===== config.mk =====
export PLATFORM = asap7
export DESIGN_NAME = key_schedule_flat
export DESIGN_NICKNAME = d
export VERILOG_FILES = /design/src/rtl/key_schedule_if.sv /design/src/rtl/key_schedule.sv /design/src/flat_wrapper.sv
export SDC_FILE = /design/constraint.sdc
export NUM_CORES = 1
export LEC_CHECK = 0
export BUFFER_PORTS_ARGS = -buffer_cell BUFx2_ASAP7_75t_R
export CORE_UTILIZATION = 40
export CORNER = WC
export CTS_CLUSTER_SIZE = 8
export DETAILED_ROUTE_END_ITERATION = 16
export PLACE_DENSITY = 0.63
export SLEW_MARGIN = 20
export SYNTH_ARGS = -nofsm -noshare
export SYNTH_HDL_FRONTEND = slang
export SYNTH_SLANG_ARGS = --single-unit

===== constraint.sdc =====
# times in ps, capacitances in fF
create_clock -name clk -period 1244 [get_ports clk]
set_input_delay 62.2 -clock clk [delete_from_list [all_inputs] [get_ports clk]]
set_output_delay 62.2 -clock clk [all_outputs]
set_load 5 [all_outputs]

===== src/rtl/key_schedule_if.sv =====
// rtl/key_schedule_if.sv - round-key request/delivery bus between cipher datapath and key schedule
interface key_schedule_if;
    logic [79:0] key_i;
    logic        load_i;
    logic        ready_o;
    logic        abort_i;
    logic        next_i;
    logic [63:0] round_key_o;
    logic        round_key_valid_o;
    logic [5:0]  round_idx_o;
    logic        last_o;

    // Datapath side: issues load/next/abort and consumes round keys
    modport master (
        output key_i,
        output load_i,
        output abort_i,
        output next_i,
        input  ready_o,
        input  round_key_o,
        input  round_key_valid_o,
        input  round_idx_o,
        input  last_o
    );

    // Key schedule side
    modport slave (
        input  key_i,
        input  load_i,
        input  abort_i,
        input  next_i,
        output ready_o,
        output round_key_o,
        output round_key_valid_o,
        output round_idx_o,
        output last_o
    );
endinterface


===== src/rtl/key_schedule.sv =====
// rtl/key_schedule.sv - PRESENT-80 key register, round counter and round-key handshake
module key_update (
    input  logic [79:0] data_i,
    input  logic [4:0]  round_counter,
    output logic [79:0] data_o
);
    logic [79:0] w_rot;
    logic [3:0]  w_sbox_out;

    // Rotate left by 61, substitute the top nibble, fold the round counter into bits 19:15
    always_comb begin
        w_rot = {data_i[18:0], data_i[79:19]};
        case (w_rot[79:76])
            4'h0: w_sbox_out = 4'hC;
            4'h1: w_sbox_out = 4'h5;
            4'h2: w_sbox_out = 4'h6;
            4'h3: w_sbox_out = 4'hB;
            4'h4: w_sbox_out = 4'h9;
            4'h5: w_sbox_out = 4'h0;
            4'h6: w_sbox_out = 4'hA;
            4'h7: w_sbox_out = 4'hD;
            4'h8: w_sbox_out = 4'h3;
            4'h9: w_sbox_out = 4'hE;
            4'hA: w_sbox_out = 4'hF;
            4'hB: w_sbox_out = 4'h8;
            4'hC: w_sbox_out = 4'h4;
            4'hD: w_sbox_out = 4'h7;
            4'hE: w_sbox_out = 4'h1;
            default: w_sbox_out = 4'h2;
        endcase
        data_o = {w_sbox_out, w_rot[75:20], w_rot[19:15] ^ round_counter, w_rot[14:0]};
    end
endmodule

module key_schedule #(
    parameter int NUM_ROUNDS = 31
) (
    input  logic          clk,
    input  logic          rst,
    key_schedule_if.slave bus
);
    // Terminal counter value: the whitening key, never fed to an update
    localparam logic [5:0] LP_LAST_IDX = 6'(NUM_ROUNDS + 1);

    typedef enum logic {
        ST_IDLE,
        ST_ACTIVE
    } state_t;

    state_t      r_state;
    state_t      w_state_nxt;
    logic [79:0] r_key_reg;
    logic [79:0] w_key_nxt;
    logic [5:0]  r_cnt;
    logic [5:0]  w_cnt_nxt;
    logic [79:0] w_upd_key;
    logic        w_valid;

    key_update u_key_update (
        .data_i        (r_key_reg),
        .round_counter (r_cnt[4:0]),
        .data_o        (w_upd_key)
    );

    // State, key register and counter; reset and abort both zeroize the key material
    always_ff @(posedge clk or posedge rst) begin
        if (rst) begin
            r_state   <= ST_IDLE;
            r_key_reg <= 80'd0;
            r_cnt     <= 6'd0;
        end else begin
            r_state   <= w_state_nxt;
            r_key_reg <= w_key_nxt;
            r_cnt     <= w_cnt_nxt;
        end
    end

    // Next-state decode: abort wins, loads only in IDLE, next steps or retires the sequence
    always_comb begin
        w_state_nxt = r_state;
        w_key_nxt   = r_key_reg;
        w_cnt_nxt   = r_cnt;
        if (bus.abort_i) begin
            w_state_nxt = ST_IDLE;
            w_key_nxt   = 80'd0;
            w_cnt_nxt   = 6'd0;
        end else begin
            case (r_state)
                ST_IDLE: begin
                    if (bus.load_i) begin
                        w_state_nxt = ST_ACTIVE;
                        w_key_nxt   = bus.key_i;
                        w_cnt_nxt   = 6'd1;
                    end
                end
                default: begin
                    if (bus.next_i) begin
                        if (r_cnt == LP_LAST_IDX) begin
                            w_state_nxt = ST_IDLE;
                            w_key_nxt   = 80'd0;
                            w_cnt_nxt   = 6'd0;
                        end else begin
                            w_key_nxt   = w_upd_key;
                            w_cnt_nxt   = r_cnt + 6'd1;
                        end
                    end
                end
            endcase
        end
    end

    // Outputs decode from registers only, so next_i has no combinational path to them
    always_comb begin
        w_valid               = (r_state == ST_ACTIVE);
        bus.ready_o           = (r_state == ST_IDLE);
        bus.round_key_valid_o = w_valid;
        bus.round_key_o       = w_valid ? r_key_reg[79:16] : 64'd0;
        bus.round_idx_o       = w_valid ? r_cnt : 6'd0;
        bus.last_o            = w_valid && (r_cnt == LP_LAST_IDX);
    end
endmodule

===== src/flat_wrapper.sv =====
// flat-port wrapper written by rule: the top's interface ports become plain ports
module key_schedule_flat 
#(
    parameter int NUM_ROUNDS = 31
)
  (clk, rst, bus_key_i, bus_load_i, bus_abort_i, bus_next_i, bus_ready_o, bus_round_key_o, bus_round_key_valid_o, bus_round_idx_o, bus_last_o);
  key_schedule_if bus_i ();
  input  logic clk;
  input  logic rst;
  input wire logic [$bits(bus_i.key_i)-1:0] bus_key_i;
  input wire logic [$bits(bus_i.load_i)-1:0] bus_load_i;
  input wire logic [$bits(bus_i.abort_i)-1:0] bus_abort_i;
  input wire logic [$bits(bus_i.next_i)-1:0] bus_next_i;
  output wire logic [$bits(bus_i.ready_o)-1:0] bus_ready_o;
  output wire logic [$bits(bus_i.round_key_o)-1:0] bus_round_key_o;
  output wire logic [$bits(bus_i.round_key_valid_o)-1:0] bus_round_key_valid_o;
  output wire logic [$bits(bus_i.round_idx_o)-1:0] bus_round_idx_o;
  output wire logic [$bits(bus_i.last_o)-1:0] bus_last_o;
  assign bus_i.key_i = bus_key_i;
  assign bus_i.load_i = bus_load_i;
  assign bus_i.abort_i = bus_abort_i;
  assign bus_i.next_i = bus_next_i;
  assign bus_ready_o = bus_i.ready_o;
  assign bus_round_key_o = bus_i.round_key_o;
  assign bus_round_key_valid_o = bus_i.round_key_valid_o;
  assign bus_round_idx_o = bus_i.round_idx_o;
  assign bus_last_o = bus_i.last_o;
  key_schedule #(.NUM_ROUNDS(NUM_ROUNDS)) u_core (.clk(clk), .rst(rst), .bus(bus_i));
endmodule

==> flow_metrics.tcl, run 1 <==
set metrics [dict create \
    vias_per_cell 7.010 \
    synth-adder-area-share 0 \
    min_period_ps 709.0 \
    synthFlopType "DFFASRHQNx1" \
    insertion_delay_ps 95 \
    routed-wl-m3_um 818 \
    placed_area_um2 84.97 \
    avgSynthCellArea_um2 0.1373 \
    final_max_slew_viol_count 0 \
    grt.total_usage 0.09462 \
    hold_viol 0 \
    syn_to_final_growth_pct 26.24 \
    grt.overflow.total 0 \
    die_w_um 15.25 \
    cap_violations 0 \
    ir_drop_mv 0.6390 \
    worst_slew_pin_slew_ps 245.5 \
    layout.nets 819 \
    finalSetupViolations 0 \
    rows 48 \
    netlist_area_um2 70.17 \
    cts_setup_buffers 0 \
    grt_max_degree 80 \
    fmax_mhz 1410 \
    cts_buffer_depth 2 \
    dp_cells 809 \
    diodes 0 \
    grt_setup_unrepaired "false" \
    cts_buffers 9 \
    clk_pin_slew_worst_paths_ps 41 \
    ios 158 \
    largest_register_ff_count 80 \
    synth-compound-area-share 0.2508 \
    slew_headroom 0.2328 \
    routabilityCongestion 0.5684 \
    ys_warn_count 1 \
    wire_per_inst_um 2.192 \
    fin_crit_sh 0.5699 \
    arrival_ps 774 \
    synth-seq-cells 87 \
    seq_area_frac_synth 0.4700 \
    synth_cell_type_count 29 \
    cts_sinks 87 \
    grt_pass1_wl_um 2775 \
    critPathMaxFanout 36 \
    drt-initial-drc-count 303 \
    yosys.area_share.simple 0.1504 \
    dr.pass1.iters 3 \
    cts_tree "done" \
    remaining_drc_errors 0 \
    mostFrequentLayoutCell "BUFx2" \
    cts-resized-gates 0 \
    final_cell_mix "169 x BUFx2, 88 x INVx1, 87 x DFFASRHQNx1, 87 x TIEHIx1, 72 x NOR2x1" \
    layoutNonFillerInstCount 835 \
    die_area_um2 232.4 \
    vias 5853 \
    drive_gt1_frac 0.2923 \
    core_um2 170.8 \
    initial_core_util 0.4109 \
    synthXorXnorAreaFrac 0.01828 \
    drt-m2-wl_um 693 \
    p_leak_nw 894.5 \
    outcome "complete, no violations" \
    postRouteAntennaNets 0 \
    synth_comb_area_leader "compound AO/OA/AOI/OAI gates" \
    drt-total-wl_um 1830 \
    port_buffers 157 \
    required_ps 1309 \
    min-delay-path-class "in -> async" \
    worst-setup-path-type "reg -> reg" \
    cp-end-kind "flop" \
    synth_cells 511 \
    grt_pass1_vias 5248 \
    postCtsHoldBufs 3 \
    final_cell_area_um2 88.59 \
    dieHeight_um 15.25 \
    p_per_area_mw_per_mm2 1520 \
    async_flop_share 1.000 \
    htreeDepth 3 \
    routed-wl-m4_um 237 \
    highest_layer "M5" \
    startpoint_type "flop" \
    finClkSkew_ps 6.139 \
    cts-root-buf "BUFx4" \
    dpl.hpwl_um 1274 \
    tns_ps 0 \
]
cells in the mapped netlist, drive strengths merged, types with 2 or more instances:
| library cell | number | area (µm²) |
|---|---|---|
| NOR2 | 72 | 6.299 |
| OA211 | 6 | 0.6998 |
| OAI21 | 3 | 0.3499 |
| XNOR2 | 2 | 0.3208 |
| AND2 | 6 | 0.5249 |
| AND3 | 25 | 2.187 |
| AO22 | 4 | 0.5249 |
| BUF | 48 | 3.820 |
| OR3 | 5 | 0.4520 |
| NAND2 | 4 | 0.3499 |
| INV | 89 | 3.893 |
| AO32 | 56 | 6.532 |
| DFFASRHQN | 87 | 32.98 |
| AO221 | 20 | 2.916 |
| XOR2 | 6 | 0.9623 |
| AOI22 | 3 | 0.4374 |
| OR4 | 3 | 0.3062 |
| AOI21 | 4 | 0.4666 |
| OR2 | 2 | 0.1750 |
| AO21 | 60 | 5.249 |
metrics by stage:
| stage | setup slack, ps | power, mW | util | hold slack [ps] |
|---|---|---|---|---|
| 2_1_floorplan | 766.1 | 0.08586 | - | 74.68 |
| 3_3_place_gp | 473.3 | 0.09401 | 0.4976 | 91.67 |
| 3_5_place_dp | 462.0 | 0.09423 | 0.4976 | 92.78 |
| 4_1_cts | 455.6 | 0.1331 | 0.5088 | 2.381 |
| 5_1_grt | 510.4 | 0.1397 | 0.5188 | 2.799 |
| 6_report | 535.0 | 0.1347 | 0.5188 | 7.067 |
worst max-delay path, cell delays in order, from the launching register on:
cell and delay [ps]:
DFFASRHQNx1 88, BUFx5 59, NAND2x1 28, OA211x2 129, NOR2x1 148, BUFx2 145, AO221x1 74
per-layer routing:
metal / global-route usage / vias to the layer above
M1: - / 2122
M2: 0.2334 / 3187
M3: 0.1699 / 458
M4: 0.03160 / 86
M5: 0.03253 / 0
M6: 0 / 0
M7: 0 / -
kinds of logic after synthesis:
group | count (synthesis)
other | 1
buffers and inverters | 137
xor gates and xnor gates | 8
DFF | 87
AOI/OAI and AO/OA | 159
and+or+nand+nor | 119
final cells by class:
| cell class | count | area, µm² |
|---|---|---|
| tap | 96 | 2.799 |
| fill | 938 | 82.17 |
| inverter | 89 | 3.937 |
| clock buffer | 14 | 1.545 |
| multi-input combinational | 286 | 29.44 |
| tie | 87 | 3.805 |
| sequential | 87 | 32.98 |
| clock inverter | 2 | 0.1458 |
| timing repair buffer | 174 | 13.94 |
final timing paths:
kind	end	start	depth (start not counted)	slack, ps
worst max-delay path	u_core.r_key_reg[67]	u_core.bus.round_key_valid_o	6	535
worst min-delay path	u_core.r_key_reg[7]	rst	2	7
worst max register to register	u_core.r_key_reg[67]	u_core.bus.round_key_valid_o	6	535
worst min register to register	u_core.r_key_reg[76]	u_core.r_key_reg[76]	1	93
max in group asynchronous	u_core.r_key_reg[42]	rst	3	1011
min in group clk	u_core.bus.round_key_valid_o	bus_abort_i	3	9
power by group:
group,switching (mW),internal [mW]
combinational,0.0226,0.0169
sequential,0.00473,0.0500
clock,0.0218,0.0178
total,0.0491,0.0847
Power figures use the tool's default switching activity.
==> inputs of run 2 (changes only) <==
--- a/config.mk
+++ b/config.mk
@@ -5,12 +5,13 @@
 export SDC_FILE = /design/constraint.sdc
 export NUM_CORES = 1
 export LEC_CHECK = 0
+export ABC_AREA = 1
 export BUFFER_PORTS_ARGS = -buffer_cell BUFx2_ASAP7_75t_R
 export CORE_UTILIZATION = 40
 export CORNER = WC
 export CTS_CLUSTER_SIZE = 8
 export DETAILED_ROUTE_END_ITERATION = 16
-export PLACE_DENSITY = 0.63
+export PLACE_DENSITY = 0.61
 export SLEW_MARGIN = 20
 export SYNTH_ARGS = -nofsm -noshare
 export SYNTH_HDL_FRONTEND = slang
==> constraint.sdc (replaced) <==
# times in ps, capacitances in fF
create_clock -name clk -period 680 [get_ports clk]
set_input_delay 34 -clock clk [delete_from_list [all_inputs] [get_ports clk]]
set_output_delay 34 -clock clk [all_outputs]
set_load 5 [all_outputs]
==> flow_metrics.tcl, run 2 <==
set metrics [dict create \
    dr.pass1.iters 3 \
    cts_buffer_depth 2 \
    power.share.switching 0.4189 \
    startpoint_type "flop" \
    worst_slew_pin_slew_ps 341.2 \
    grt_pass1_wl_um 3206 \
    finClkSkew_ps 7.033 \
    vias 6615 \
    diodes 0 \
    power_switching_mw 0.1634 \
    min_period_ps 589.5 \
    mostFrequentLayoutCell "BUFx2" \
    synth_cells 663 \
    synth.top_cell.area_share 0.3629 \
    yosysTopAreaCell "DFFASRHQNx1" \
    drive_gt1_frac 0.5145 \
    core_um2 222.9 \
    wire_per_inst_um 1.907 \
    required_ps 646 \
    dp_cells 976 \
    placed_area_um2 105.0 \
    fillers 1263 \
    p_clk_frac 0.192 \
    dp_worst_setup_slack_ps 117.8 \
    dpl.hpwl_um 1472 \
    worst-setup-path-type "reg -> out" \
    grt_pass1_vias 6334 \
    initial_core_util 0.4077 \
    timing.rr.start "u_core.bus.round_key_valid_o" \
    hold_slack_ps 4.022 \
    seq_area_frac_synth 0.3629 \
    tns_ps 0 \
    vias_per_cell 6.148 \
    ir_drop_mv 1.292 \
    hold_viol 0 \
    seq_power_share 0.353 \
    grt_setup_unrepaired "false" \
    synth_cell_type_count 29 \
    port_buffers 157 \
    synth.most_common_cell "AND2x2" \
    synth-seq-cells 87 \
    holdPathStages 4 \
    critPathMaxFanout 106 \
    cts_buffers 9 \
    netlist_area_um2 90.88 \
    layoutNonFillerInstCount 1076 \
    remaining_drc_errors 0 \
    insertion_delay_ps 94 \
    violations "slew limit" \
    routabilityCongestion 0.5423 \
    ys_warn_count 1 \
    cts-root-buf "BUFx4" \
    die_area_um2 291.5 \
    final_cell_area_um2 112.9 \
    grt.overflow.total 0 \
    fmax_mhz 1696 \
    power_frac_comb 0.455 \
    cell_internal_pwr_mw 0.2254 \
    finalSetupViolations 0 \
    dieHeight_um 17.07 \
    drt-total-wl_um 2052 \
    cap_violations 0 \
    drt-initial-drc-count 74 \
    die_w_um 17.07 \
    p_leak_nw 1261 \
    cts_sinks 87 \
    worstRegToRegCells 7 \
    postLayoutSetupSlackWorst_ps 90.47 \
    cts-resized-gates 0 \
    synthTopCellsByArea "DFFASRHQNx1 36%, OAI21x1 11%, AND2x2 11%, NOR2x1 9.7%, NAND2x2 7.1%" \
    rr_endpoint "u_core.r_key_reg[49]" \
    fin_crit_sh 0.8670 \
    reg2reg_slack_ps 138 \
    syn_to_final_growth_pct 24.21 \
    p_per_area_mw_per_mm2 3455 \
    synth_common_cells "110 x AND2x2, 101 x NOR2x1, 88 x OAI21x1" \
    final_cell_mix "245 x BUFx2, 110 x AND2x2, 101 x NOR2x1" \
    ios 158 \
    postRouteAntennaNets 0 \
    fin_util 0.5063 \
    clk_pin_slew_worst_paths_ps 38 \
    rows 55 \
    htreeDepth 3 \
    p_total_mw 0.3900 \
    arrival_ps 556 \
    largest_register_ff_count 80 \
    grt_max_degree 73 \
    min-delay-start "bus_next_i" \
    async_flop_share 1.000 \
    layout.nets 1046 \
    min-delay-path-class "in -> reg" \
    avgSynthCellArea_um2 0.1371 \
    grt.total_usage 0.08739 \
    holdPathEnd "u_core.bus.round_key_valid_o" \
    cp-end-kind "output pin" \
    slew_headroom -0.06633 \
    final_max_slew_viol_count 73 \
    cts_tree "done" \
    outcome "finished with violations" \
    synthFlopType "DFFASRHQNx1" \
]
==> run 2: layer usage <==
metal / global-route usage / up-vias / routed length, µm
M1: - / 2599 / -
M6: 0 / 0 / 0
M2: 0.2007 / 3608 / 814
M7: 0 / - / 0
M5: 0.02756 / 0 / 86
M3: 0.1745 / 306 / 991
M4: 0.02511 / 102 / 159
==> run 2: worst max-delay path: stages, from the launching register on <==
cell	delay, ps
DFFASRHQNx1	122
BUFx5	136
NOR2x1	84
BUFx2	64
==> run 2: timing repair <==
item                                    CTS  global route
endpoints found under the hold margin   130             0
hold buffers                             85             0
endpoints found under the setup margin    0            14
setup buffers                             0             0
==> run 2: how the worst max path moves through the flow <==
stage | start | to | slack (ps) | cells past startpoint
final | u_core.bus.round_key_valid_o | bus_round_key_o[62] | 90 | 3
after global routing | u_core.bus.round_key_valid_o | bus_round_key_o[42] | 58 | 3
after CTS | u_core.bus.round_key_valid_o | bus_round_key_o[23] | 15 | 4
after detailed placement | u_core.bus.round_key_valid_o | u_core.r_key_reg[8] | 118 | 6
after global placement | u_core.bus.round_key_valid_o | u_core.r_key_reg[20] | 122 | 6
after floorplan | rst | u_core.bus.round_key_valid_o | 242 | 1
==> run 2: power groups by stage <==
stage	combinational [mW]	sequential [mW]	clock, mW
2_1_floorplan	0.156	0.134	0
3_3_place_gp	0.172	0.140	0
3_5_place_dp	0.172	0.140	0
4_1_cts	0.179	0.138	0.0761
5_1_grt	0.187	0.139	0.0801
6_report	0.178	0.138	0.0748
==> run 2: area by class of cell <==
type | count | area, µm² | area share
well taps | 110 | 3.208 | 0.02842
flip-flops and latches | 87 | 32.98 | 0.2922
inverters | 19 | 0.9769 | 0.008654
multi-input cells | 506 | 51.53 | 0.4565
clock inverters | 2 | 0.1458 | 0.001292
clock buffers | 14 | 1.618 | 0.01434
repair buffers | 251 | 18.62 | 0.1649
tie cells | 87 | 3.805 | 0.03371
==> run 2: logic make-up (layout without fill, tap and decap cells) <==
family                 count (synthesis)  in the layout  synth area share
buffers and inverters                 69            286           0.06963
AND/OR/NAND/NOR                      366            366            0.3850
XOR/XNOR                               8              8           0.01412
other                                  1             87         0.0004813
AO/OA/AOI/OAI                        132            132            0.1678
flip-flops                            87             87            0.3629
==> inputs of run 3 (changes only) <==
--- a/config.mk
+++ b/config.mk
@@ -9,6 +9,7 @@
 export BUFFER_PORTS_ARGS = -buffer_cell BUFx2_ASAP7_75t_R
 export CORE_UTILIZATION = 40
 export CORNER = WC
+export CTS_BUF_LIST = BUFx2_ASAP7_75t_R BUFx4_ASAP7_75t_R BUFx8_ASAP7_75t_R
 export CTS_CLUSTER_SIZE = 8
 export DETAILED_ROUTE_END_ITERATION = 16
 export PLACE_DENSITY = 0.61
==> flow_metrics.tcl, run 3 (synthesis results as in run 2) <==
set metrics [dict create \
    slew_headroom -0.08785 \
    timing.rr.start "u_core.bus.round_key_valid_o" \
    grt.total_usage 0.08739 \
    path_buf_inv 2 \
    largest_register_ff_count 80 \
    startpoint_type "flop" \
    p_total_mw 0.3856 \
    die_area_um2 291.5 \
    crit_end "bus_round_key_o[62]" \
    dp_cells 976 \
    die_w_um 17.07 \
    critPathMaxFanout 106 \
    mostFrequentLayoutCell "BUFx2" \
    fin_crit_sh 0.8712 \
    vias 6628 \
    clk_pin_slew_worst_paths_ps 38 \
    worst-setup-path-type "reg -> out" \
    dr.pass1.iters 3 \
    cp-end-kind "output pin" \
    cts-root-buf "BUFx4" \
    vias_per_cell 6.160 \
    grt.overflow.total 0 \
    drt-initial-drc-count 84 \
    outcome "finished with violations" \
    ir_drop_mv 1.293 \
    cts_buffers 9 \
    drt-total-wl_um 2053 \
    rr_endpoint "u_core.r_key_reg[49]" \
    grt_pass1_vias 6334 \
    highest_layer "M5" \
    cts-resized-gates 0 \
    drt-m2-wl_um 817 \
    wire_per_inst_um 1.908 \
    reg2reg_slack_ps 138 \
    min_period_ps 592.4 \
    routed-wl-m3_um 991 \
    rows 55 \
    worstRegToRegCells 7 \
    drive_gt1_frac 0.5145 \
    layoutNonFillerInstCount 1076 \
    layout.nets 1046 \
    ios 158 \
    final_cell_area_um2 112.7 \
    syn_to_final_growth_pct 24.05 \
    hold_viol 0 \
    required_ps 646 \
    postRouteAntennaNets 0 \
    max_stage_delay_ps 134 \
    htreeDepth 3 \
    violations "slew limit" \
    crit_cells 3 \
    min-delay-path-class "in -> reg" \
    final_max_slew_viol_count 82 \
    placed_area_um2 105.0 \
    cts_sinks 87 \
    dieHeight_um 17.07 \
    worst_slew_pin_slew_ps 348.1 \
    cts_buffer_depth 2 \
    routabilityCongestion 0.5423 \
    port_buffers 157 \
    remaining_drc_errors 0 \
    finalSetupViolations 0 \
    diodes 0 \
    cp_cell_sequence "BUFx5 -> NOR2x1 -> BUFx2" \
    critPathSlowestCell "BUFx5" \
    cp_top_family "buffers and inverters" \
    fmax_mhz 1688 \
    arrival_ps 558 \
    startpoint "u_core.bus.round_key_valid_o" \
    grt_setup_unrepaired "false" \
    dpl.hpwl_um 1472 \
    core_um2 222.9 \
    routed-wl-m4_um 157 \
    cap_violations 0 \
    grt_max_degree 73 \
    cts_tree "done" \
    grt_pass1_wl_um 3206 \
    insertion_delay_ps 94 \
    hold_slack_ps 4.111 \
    p_leak_nw 1258 \
    p_per_area_mw_per_mm2 3421 \
    finClkSkew_ps 7.190 \
    initial_core_util 0.4077 \
    final_cell_mix "245 x BUFx2, 110 x AND2x2, 101 x NOR2x1" \
    tns_ps 0 \
]
run 3: cell count changes in the layout (fill, tap and decap cells not counted), sizes merged:
cell	change
BUF	-1
INV	+1
run 3: where the power goes:
group	internal [mW]	total [mW]	switching, mW
clock network	0.0299	0.0704	0.0405
registers	0.116	0.138	0.0212
logic	0.0749	0.178	0.102
total	0.221	0.386	0.163
run 3: worst min path at each step:
stage / startpoint / to / slack [ps] / cells after the start
global placement: u_core.r_key_reg[2] / u_core.r_key_reg[63] / 80 / 1
floorplan: bus_key_i[23] / u_core.r_key_reg[23] / 45 / 2
finish: bus_next_i / u_core.bus.round_key_valid_o / 4 / 4
detailed placement: u_core.r_key_reg[3] / u_core.r_key_reg[64] / 80 / 1
global route: bus_load_i / u_core.bus.round_key_valid_o / 0.09 / 3
CTS: bus_next_i / u_core.bus.round_key_valid_o / 0.5 / 4
run 3: what timing repair did:
action	in CTS	in global routing
endpoints found under the setup margin	0	14
setup buffers	0	0
endpoints found under the hold margin	130	0
hold buffers	85	0
run 3: layer usage:
layer | track usage | vias to the layer above
M7 | 0 | -
M6 | 0 | 0
M5 | 0.02756 | 0
M4 | 0.02511 | 102
M3 | 0.1745 | 301
M2 | 0.2007 | 3626
M1 | - | 2599
run 3: worst register-to-register path: cells and delay by family (launching register included):
| family | cells | stage delay [ps] |
|---|---|---|
| AND/OR/NAND/NOR | 3 | 195 |
| flip-flops | 1 | 128 |
| buffers and inverters | 2 | 109 |
| AO/OA/AOI/OAI | 2 | 85 |
run 3: final cells by class:
| class | count | area [µm²] |
|---|---|---|
| timing repair buffer | 251 | 18.62 |
| fill | 1264 | 110.2 |
| inverter | 19 | 0.9769 |
| multi-input combinational | 506 | 51.53 |
| tap | 110 | 3.208 |
| tie | 87 | 3.805 |
| sequential | 87 | 32.98 |
| clock buffer | 13 | 1.414 |
| clock inverter | 3 | 0.2041 |
run 3: per-stage QoR:
step	utilization	worst slack, ps
floorplan	-	241.9
global route	0.5057	58.47
finish	0.5057	87.58
global placement	0.4710	122.2
CTS	0.5060	15.48
detailed placement	0.4710	117.8
